`src/rtl/maxpool_1d_stream_if.sv`:
```
// Valid/ready stream bundle shared by the pooling stage and its neighbours.
// The producer uses the master view and the consumer uses the slave view.
interface maxpool_1d_stream_if #(
  parameter int WIDTH = 8
);
  logic [WIDTH-1:0] data;
  logic             valid;
  logic             ready;

  modport master (output data, output valid, input ready);
  modport slave  (input data, input valid, output ready);
endinterface

```
`src/rtl/maxpool_1d_stream.sv`:
```
// Non-overlapping 1-D max pooling over signed samples.
// Windows restart at every upstream vector boundary, and each window result is held in a single output register.
module maxpool_1d_stream #(
  parameter int WIDTH   = 8,
  parameter int WIN     = 2,
  parameter int VEC_LEN = 5
) (
  input logic                 clk,
  input logic                 reset,
  maxpool_1d_stream_if.slave  s_y,
  maxpool_1d_stream_if.master m_z
);

  localparam int WCW = $clog2(WIN) + 1;
  localparam int PW  = $clog2(VEC_LEN) + 1;
  localparam logic [WCW-1:0] WinLast = WCW'(WIN - 1);
  localparam logic [PW-1:0]  PosLast = PW'(VEC_LEN - 1);

  logic [WCW-1:0]          winCnt_q, winCnt_d;
  logic [PW-1:0]           pos_q, pos_d;
  logic signed [WIDTH-1:0] runMax_q, runMax_d;
  logic [WIDTH-1:0]        outData_q, outData_d;
  logic                    outValid_q, outValid_d;

  logic signed [WIDTH-1:0] sample;
  logic signed [WIDTH-1:0] merged;
  logic                    sReady;
  logic                    accept;
  logic                    closeWin;

  // A sample may enter whenever the output slot is empty or being drained this cycle.
  assign sReady    = !reset && (!outValid_q || m_z.ready);
  assign s_y.ready = sReady;
  assign accept    = s_y.valid && sReady;
  assign sample    = $signed(s_y.data);
  assign closeWin  = (winCnt_q == WinLast) || (pos_q == PosLast);
  assign merged    = ((winCnt_q == '0) || (sample > runMax_q)) ? sample : runMax_q;

  assign m_z.data  = outData_q;
  assign m_z.valid = outValid_q;

  always_comb begin
    winCnt_d   = winCnt_q;
    pos_d      = pos_q;
    runMax_d   = runMax_q;
    outData_d  = outData_q;
    outValid_d = outValid_q;
    if (outValid_q && m_z.ready) begin
      outValid_d = 1'b0;
    end
    if (accept) begin
      runMax_d = merged;
      if (closeWin) begin
        outData_d  = merged;
        outValid_d = 1'b1;
        winCnt_d   = '0;
      end else begin
        winCnt_d = winCnt_q + WCW'(1);
      end
      pos_d = (pos_q == PosLast) ? '0 : pos_q + PW'(1);
    end
  end

  always_ff @(posedge clk) begin
    if (reset) begin
      winCnt_q   <= '0;
      pos_q      <= '0;
      runMax_q   <= '0;
      outData_q  <= '0;
      outValid_q <= 1'b0;
    end else begin
      winCnt_q   <= winCnt_d;
      pos_q      <= pos_d;
      runMax_q   <= runMax_d;
      outData_q  <= outData_d;
      outValid_q <= outValid_d;
    end
  end

endmodule

```
`src/flat_wrapper.sv`:
```
// flat-port wrapper written by rule: the top's interface ports become plain ports
module maxpool_1d_stream_flat 
#(
  parameter int WIDTH   = 8,
  parameter int WIN     = 2,
  parameter int VEC_LEN = 5
)
  (clk, reset, s_y_data, s_y_valid, s_y_ready, m_z_data, m_z_valid, m_z_ready);
  maxpool_1d_stream_if #(.WIDTH(WIDTH)) s_y_i ();
  maxpool_1d_stream_if #(.WIDTH(WIDTH)) m_z_i ();
  input logic clk;
  input logic reset;
  input wire logic [$bits(s_y_i.data)-1:0] s_y_data;
  input wire logic [$bits(s_y_i.valid)-1:0] s_y_valid;
  output wire logic [$bits(s_y_i.ready)-1:0] s_y_ready;
  output wire logic [$bits(m_z_i.data)-1:0] m_z_data;
  output wire logic [$bits(m_z_i.valid)-1:0] m_z_valid;
  input wire logic [$bits(m_z_i.ready)-1:0] m_z_ready;
  assign s_y_i.data = s_y_data;
  assign s_y_i.valid = s_y_valid;
  assign s_y_ready = s_y_i.ready;
  assign m_z_data = m_z_i.data;
  assign m_z_valid = m_z_i.valid;
  assign m_z_i.ready = m_z_ready;
  maxpool_1d_stream #(.WIDTH(WIDTH), .WIN(WIN), .VEC_LEN(VEC_LEN)) u_core (.clk(clk), .reset(reset), .s_y(s_y_i), .m_z(m_z_i));
endmodule
```
`config.mk`:
```
export PLATFORM = ihp-sg13g2
export DESIGN_NAME = maxpool_1d_stream_flat
export DESIGN_NICKNAME = d
export VERILOG_FILES = /design/src/rtl/maxpool_1d_stream_if.sv /design/src/rtl/maxpool_1d_stream.sv /design/src/flat_wrapper.sv
export SDC_FILE = /design/constraint.sdc
export NUM_CORES = 1
export LEC_CHECK = 0
export ABC_AREA = 0
export ABC_CLOCK_PERIOD_IN_PS = 1400
export BUFFER_PORTS_ARGS = -buffer_cell sg13g2_buf_2
export CORE_MARGIN = 25
export CORE_UTILIZATION = 51
export DETAILED_ROUTE_END_ITERATION = 10
export GPL_TIMING_DRIVEN = 0
export PLACE_DENSITY = 0.82
export RECOVER_POWER = 50
export SYNTH_ARGS = -nofsm -noshare
export SYNTH_HDL_FRONTEND = slang
export SYNTH_SLANG_ARGS = --single-unit
```
`constraint.sdc`:
```
create_clock -name clk -period 1.4 [get_ports clk]
set_clock_uncertainty 0.2 [all_clocks]
set_input_delay 0.28 -clock clk [delete_from_list [all_inputs] [get_ports clk]]
set_output_delay 0.28 -clock clk [all_outputs]
set_load 0.02 [all_outputs]
```
-- Word level (Yosys, flattened, before mapping)
Cells that the tools add are included.
- $lt $le $gt $ge: 1
- reductions and logical operators: 10
- multiplexer cells: 6
- multipliers: 0
- equality and inequality tests: 2
- divide/modulo/power cells: 0
- $add $sub $neg: 2
- shifts and indexed selects: 0
- bitwise gates (word level): 0
- operator list (cell ; count):
    greater-than comparator 8 bit ; 1
    two-way mux 8 bit ; 1
    adder 4 x 1 -> 4 bit (second input constant) ; 1
    == test 4 x 3 -> 1 bit (second input constant) ; 1
    two-way mux 4 bit ; 1
    logical AND 1 bit ; 3
    logical OR 1 bit ; 3
    two-way mux 1 bit ; 3
    adder 2 x 1 -> 2 bit (second input constant) ; 1
    == test 2 x 1 -> 1 bit (second input constant) ; 1
    logical NOT 1 bit ; 2
    logical NOT 2 bit ; 1
    two-way mux 2 bit ; 1
    AND reduction 2 bit ; 1
- memory bits (writable): 0
- bits in latches: 0
- word-level logic and storage cells: 26
- bits in read-only memories: 0
- output and inout port bits: 10
- input bits: 12
- bits in registers: 23
- memories kept: 0

-- Longest topological paths before layout
Gate-level depths: netlist (run 1).
- word-level depth: 5
- gate-level depth with buffers: 8
- depth with buffers taken out: 6

-- Worst setup path after synthesis (run 1)
No wires, ideal clock.
- path type: input to register
- start: in s_y_data[3]
- end: reg u_core.runMax_q[5]
- arrival: 1245 ps
- slack: -166 ps
- data required time: 1078 ps
- buffers on the path: 2
- setup time: 122 ps
- stages: 8
- cells stage by stage: xnor2_1 nand4_1 a21o_1 a221oi_1 buf_4 and2_1 buf_8 mux2_1
- cells in the longest elaborated chain, start to end: 3
- RTL lines (element ; RTL line ; RTL):
    start, declared ; flat_wrapper.sv:13 ; input wire logic [$bits(s_y_i.data)-1:0] s_y_data;
    greater-than comparator 8 bit ; maxpool_1d_stream.sv:37 ; assign merged = ((winCnt_q == '0) || (sample > runMax_q)) ? sample : runMax_q;
    logical OR 1 bit ; maxpool_1d_stream.sv:37 ;
    two-way mux 8 bit ; maxpool_1d_stream.sv:37 ;
    end signal, assigned ; maxpool_1d_stream.sv:74 ; runMax_q <= runMax_d;
    end, declared ; maxpool_1d_stream.sv:21 ; logic signed [WIDTH-1:0] runMax_q, runMax_d;
Every way passes these cells.
A chain may end at the register's enable or synchronous reset.

-- Final worst setup path (run 1)
- start: reg u_core.runMax_q[3]
- end: reg u_core.outData_q[3], in the netlist u_core.m_z.data[3]
- cells in the longest elaborated chain, start to end: 3
- RTL lines (element ; RTL line ; RTL):
    greater-than comparator 8 bit ; maxpool_1d_stream.sv:37 ;
    logical OR 1 bit ; maxpool_1d_stream.sv:37 ;
    two-way mux 8 bit * ; maxpool_1d_stream.sv:37 ;
    end signal, assigned ; maxpool_1d_stream.sv:75 ; outData_q <= outData_d;
    end, declared ; maxpool_1d_stream.sv:22 ; logic [WIDTH-1:0] outData_q, outData_d;
Every way passes the cells marked *; elsewhere a longest branch is shown, timed or not.

==> results.md, run 1 <==
- Status: finished, violations left
- Violated checks: setup timing
- Min-Delay Path Depth: 3
- Dpl hpwl: 3300 um
- Vias: 1053
- Die area: about 14000 um2
- DRT Metal2 WL: between 2000 and 2500 um
- Area grow syn2layout: 19.9%
- Startpoint Class: flip-flop
- Antenna cells: 0
- Share of cells above drive strength 1: 0.132
- Worst path most repeated cell: a21o_1
- Synthesized instance count: 141
- Commonest non-fill, non-tap cell in the layout: tiehi
- Least-Margin Pin Slew: 0.426 ns
- Hold buffers post-CTS: 0
- DRC viols: 0
- Htree depth: 2
- Post-synthesis mux area share: 0.120
- Num CTS Buffers: 5
- Tap Count: 0
- RSZ-0062 raised after global routing: true
- Placed Area: 2780 um2
- GRT Total Usage: 0.0446
- CTS tree: built
- Vias/cell: 5.35
- Largest net degree at the start of global routing: 9
- Hold Path Origin: m_z_ready
- Cell Chain, Critical Path: xnor2_1 > nand4_1 > a21o_1 > a221oi_1 > buf_4 > buf_16 > mux2_1 > a21o_1
- Maximum capacitance violations: 0
- Synthesized area: 2420 um2
- Worst path max stage delay: 0.20 ns
- Max Clock Freq: 0.634 GHz
- CTS Root Cell: buf_2
- PD cells: 465 nW/um2
- Net Sw Frac: 0.180
- Worst skew pair latency: 0.20 ns
- IO buf count: 20
- Fin area: 2900 um2
- Routed wl Metal3: 1940 um
- Antenna violations before repair: 0
- Worst setup path start: u_core.runMax_q[3]$_SDFFE_PP0P_
- Static Leak: 102 nW
- First-pass GRT wire length: just under 7000 um
- Die X: 119 um
- Critical Path Fanout Max: 8
- Final Hold Viols: 0
- Hold Path Class: in -> reg
- Antenna-violating nets left: 0
- Sequential share of the synthesized area: 0.466
- Worst endpoint required time: 1.28 ns
- Critical path buffers and inverters: 2
- Maximum clock insertion buffer count: 2
- CORE AREA: 4380 um2
- Vias in the first global route: 1125
- Starting DRT DRC Count: 111
- PnR worst setup slack: -0.176 ns
- Max IR drop VDD: 3050 uV
- Final Critical Period: approximately 1.6 ns
- Largest family of logic cells by synthesized area: simple AND/OR/NAND/NOR gates
- Gr ovfl total: 0
- Total power: 1.35 mW
- R2R Path Start: u_core.runMax_q[3]$_SDFFE_PP0P_
- Final nets: 210
- Rel. slew slack: 0.830
- CP Depth: 8
- Clk pwr share: 0.155
- Number of I/O pins: 22
- YS warnings: 1
- Highest-count cells in the layout ignoring fill and taps: tiehi, nor2b_1, buf_2, dfrbpq_1, mux2_1
- Wirelength, routed: 4280 um
- Worst Reg-to-Reg Cells: 8
- Post-Layout Cell Count: 197
- DP Cell Count: 186
- Slowest-stage cell, CP: dfrbpq_2
- Final cycle utilization of the critical path: 1.13
- Drt pass-1 iters: 4
- Internal: roughly 1.1 mW
- Setup TNS: -2.37 ns
- Row Count: 17
- Final max-slew violation count: 0
- Critical path class: reg -> reg
- Switching power total: 0.243 mW
- Post-synthesis register bit count: 23
- Max-fanout violation count: 0
- Post-DR wirelength/cell: 21.7 um
- Cell variety after synth: 25
- Family with the most delay on the worst path: compound AO/OA/AOI/OAI gates
- Effective utilization at floorplan: 0.553
- Finish-stage setup viols: 16
- CP arrival: 1.46 ns
- Chip height: 119 um
- Xor and xnor area share after synthesis: 0.0540
- Clk sinks: 23
- Core Util, Final: 0.663
- Top FF cell, synth: dfrbpq_1
- Wire length on Metal4: ~57 um
- Worst-path clk slew: 0.06 ns
- GPL Wtd Cong: 0.500
- CP endpoint kind: flip-flop
- Complex-gate fraction of the synthesized area: 0.0847
- Register share of total power: 0.700
- Simple-gate share of the synthesized area: 0.239
- Comb pwr share: 0.145
- Syn_area_per_cell: ~17 um2
[routing by layer]
metal,vias up,track usage,part of all wire
Metal5,-,0,0
Metal4,0,0,0.013
Metal3,10,0.0729,0.45
Metal2,467,0.109,0.53
Metal1,576,-,-
[final cells by class]
| class | instances | area, um2 |
|---|---|---|
| Multi-Input combinational cell | 108 | 1200 |
| Tie cell | 23 | 167 |
| Clock buffer | 5 | 45.4 |
| Buffer | 5 | 59.9 |
| Inverter | 4 | 21.8 |
| Timing Repair Buffer | 28 | 269 |
| Fill cell | 239 | 1480 |
| Clock inverter | 1 | 5.44 |
| Sequential cell | 23 | 1130 |
[path summary, 6_finish.rpt]
check                                         end  slack (ns)
setup reg to reg  u_core.m_z.data[3]$_SDFFE_PP0P_       -0.18
hold reg to reg      u_core.pos_q[2]$_SDFFE_PP0P_        0.15
setup / recovery  u_core.m_z.data[3]$_SDFFE_PP0P_       -0.18
hold / removal        u_core.m_z.valid$_SDFF_PP0_        0.14
[power groups by stage]
stage | Clock [mW] | Combinational (mW) | Sequential [mW]
2_1_floorplan | 0 | 0.127 | 0.961
3_3_place_gp | 0 | 0.172 | 0.958
3_5_place_dp | 0 | 0.179 | 0.960
4_1_cts | 0.216 | 0.193 | 0.943
5_1_grt | 0.247 | 0.213 | 0.945
6_report | 0.210 | 0.195 | 0.944
[metrics by stage]
| step | hold WS, ns | worst slack (ns) |
|---|---|---|
| 6_report | 0.140 | -0.176 |
| 5_1_grt | 0.122 | -0.257 |
| 4_1_cts | 0.132 | -0.156 |
| 3_5_place_dp | 0.126 | -0.480 |
| 3_3_place_gp | 0.126 | -0.298 |
| 2_1_floorplan | 0.107 | -0.125 |
[what timing repair did]
action	CTS	global route
pin swaps	3	2
endpoints found under the setup margin	16	17
gates resized for setup	6	2
setup buffers	4	1
cloned	0	0
[synth_stat cells, drive strengths merged (2+ instances only)]
cell type | instances | area [um2]
dfrbpq | 23 | 1130
nor2b | 20 | 181
mux2 | 16 | 290
nand2b | 13 | 118
nor2 | 11 | 79.8
and2 | 10 | 92.5
a21o | 9 | 114
xnor2 | 7 | 102
buf | 5 | 59.9
inv | 4 | 21.8
o21ai | 4 | 36.3
nand2 | 3 | 21.8
nand4 | 3 | 32.7
a21oi | 2 | 18.1
a22oi | 2 | 21.7
nor4 | 2 | 21.8
xor2 | 2 | 29.0
[flip-flops by register name, indices dropped and copies added (netlist names)]
register,cells
u_core.m_z.data,8
u_core.runMax_q,8
u_core.pos_q,4
u_core.winCnt_q,2
u_core.m_z.valid,1
[kinds of logic after synthesis]
group                  Yosys count
multiplexers                    16
XOR/XNOR                         9
other                            1
flip-flops                      23
AND/OR/NAND/NOR                 65
buffers and inverters            9
AO/OA/AOI/OAI                   18
[worst reg2reg max path: stages, from the launching register on]
cell and delay [ns]:
dfrbpq_2 0.20, xnor2_1 0.09, nand4_1 0.16, a21o_1 0.14
a221oi_1 0.14, buf_4 0.15, buf_16 0.08, mux2_1 0.17
a21o_1 0.12
(Power assumes the default switching activity.)
==> inputs of run 2 (changes only) <==
ABC_CLOCK_PERIOD_IN_PS = 1300   (was 1400)
clock period = 1.3 ns   (was 1.4 ns; I/O delays follow)
==> run 2 against run 1 <==
The run still ends with setup timing unresolved. Critical path depth unchanged. Power increased by 7.7%. Register-to-register slack got worse by 0.10 ns. Utilization increased by 0.12 points. Final cell count unchanged. Clock-buffer cell count unchanged. Critical endpoint unchanged. Highest routed layer unchanged.
==> results.md, run 2 (synthesized netlist as in run 1, its figures left out) <==
- Status: finished, violations left
- Violated checks: setup timing
- Vias in the first global route: 1123
- Commonest non-fill, non-tap cell in the layout: tiehi
- Post-Layout Cell Count: roughly 200
- Gr ovfl total: 0
- Sequential cell area: 1130 um2
- Worst-path clk slew: 0.06 ns
- Clk sinks: 23
- Starting DRT DRC Count: around 110
- Dpl hpwl: 3300 um
- DRT Metal2 WL: 2290 um
- Static Leak: 102 nW
- Wirelength, routed: 4280 um
- Wire length on Metal4: approximately 53 um
- CP arrival: ~1.5 ns
- Hold Path Class: in -> reg
- Antenna cells: 0
- Worst skew pair latency: 0.20 ns
- RSZ-0062 raised after global routing: true
- Setup TNS: -3.98 ns
- Worst endpoint required time: around 1.2 ns
- Startpoint Class: flip-flop
- PnR worst setup slack: -0.277 ns
- Max IR drop VDD: 3420 uV
- Max-fanout violation count: 0
- Htree depth: 2
- Fill count: 239
- IO buf count: 20
- Vias: 1059
- Effective utilization at floorplan: 0.553
- Die area: 14100 um2
- Number of I/O pins: 22
- Least-Margin Pin Slew: between 0.4 and 0.5 ns
- Antenna violations before repair: 0
- Final max-slew violation count: 0
- GRT Total Usage: 0.0446
- Area grow syn2layout: 20.2%
- Critical Path Fanout Max: 8
- PD cells: 499 nW/um2
- Post-DR wirelength/cell: 21.7 um
- CTS tree: built
- DRC viols: 0
- Finish-stage setup viols: 16
- First-pass GRT wire length: 6950 um
- Max Clock Freq: around 0.63 GHz
- DP Cell Count: between 150 and 200
- Critical path class: reg -> reg
- Maximum capacitance violations: 0
- Antenna-violating nets left: 0
- Routed wl Metal3: ~1900 um
- CP endpoint kind: flip-flop
- Final Hold Viols: 0
- Row Count: 17
- Multi-input gate area: 1200 um2
- Chip height: 119 um
- Vias/cell: 5.38
- Num CTS Buffers: 5
- GPL Wtd Cong: 0.500
- Maximum clock insertion buffer count: 2
- Share of cells above drive strength 1: 0.132
- Largest net degree at the start of global routing: 9
- Drt pass-1 iters: 4
- CORE AREA: 4380 um2
- Final nets: 210
- Rel. slew slack: 0.832
- Die X: 119 um
- Final cycle utilization of the critical path: 1.21
- CTS Root Cell: buf_2
- Final Critical Period: 1.58 ns
- Highest-count cells in the layout ignoring fill and taps: tiehi, nor2b_1, dfrbpq_1, buf_2
- Tap Count: 0
run 2: changes by cell type in the layout (fill, tap and decap cells not counted):
| cell | change |
|---|---|
| and2_1 | -1 |
| buf_1 | +1 |
| and2_2 | +1 |
| buf_4 | +1 |
| buf_2 | -2 |
run 2: per-layer routing:
layer | up-vias | global-route usage | share of wire
Metal5 | - | 0 | 0
Metal3 | 12 | 0.0732 | 0.45
Metal1 | 577 | - | -
Metal2 | 470 | 0.109 | 0.53
Metal4 | 0 | 0 | 0.012
run 2: worst paths after layout:
check                                                startpoint  slack, ns                               to  cells past startpoint
worst max register to register  u_core.runMax_q[3]$_SDFFE_PP0P_      -0.28  u_core.m_z.data[3]$_SDFFE_PP0P_                      8
worst min-delay path                                  m_z_ready       0.12      u_core.m_z.valid$_SDFF_PP0_                      3
worst max-delay path            u_core.runMax_q[3]$_SDFFE_PP0P_      -0.28  u_core.m_z.data[3]$_SDFFE_PP0P_                      8
worst min register to register     u_core.pos_q[2]$_SDFFE_PP0P_       0.14     u_core.pos_q[2]$_SDFFE_PP0P_                      2
run 2: critical path, stage by stage (launching register included):
cell,delay (ns)
dfrbpq_2,0.20
xnor2_1,0.09
nand4_1,0.16
a21o_1,0.14
a221oi_1,0.14
buf_4,0.15
buf_16,0.08
mux2_1,0.17
a21o_1,0.12
run 2: final cells by class:
| class | instances | area share |
|---|---|---|
| multi-input combinational | 108 | 0.414 |
| sequential | 23 | 0.389 |
| timing repair buffer | 28 | 0.0936 |
| tie | 23 | 0.0574 |
| buffer | 5 | 0.0206 |
| clock buffer | 5 | 0.0156 |
| inverter | 4 | 0.00749 |
| clock inverter | 1 | 0.00187 |
run 2: timing repair:
action / in CTS / in global routing
hold buffers: 0 / 0
endpoints found under the setup margin: 17 / 17
resized for setup: 7 / 2
pin swaps: 3 / 2
setup buffers: 4 / 1
run 2: power breakdown:
| group | total (mW) | internal [mW] | switching, mW |
|---|---|---|---|
| registers | 1.02 | 0.997 | 0.0200 |
| logic | 0.211 | 0.115 | 0.0955 |
| clock network | 0.225 | 0.0794 | 0.145 |
| total | 1.45 | 1.19 | 0.261 |
run 2: stage by stage:
stage	cell area [um2]	hold slack [ns]	util	setup WS [ns]	power, mW
floorplan	2580	0.107	-	-0.205	1.17
global placement	2760	0.126	0.630	-0.378	1.22
detailed placement	2780	0.126	0.635	-0.560	1.23
CTS	2910	0.109	0.664	-0.256	1.46
global route	2910	0.100	0.664	-0.357	1.51
finish	2910	0.120	0.664	-0.277	1.45
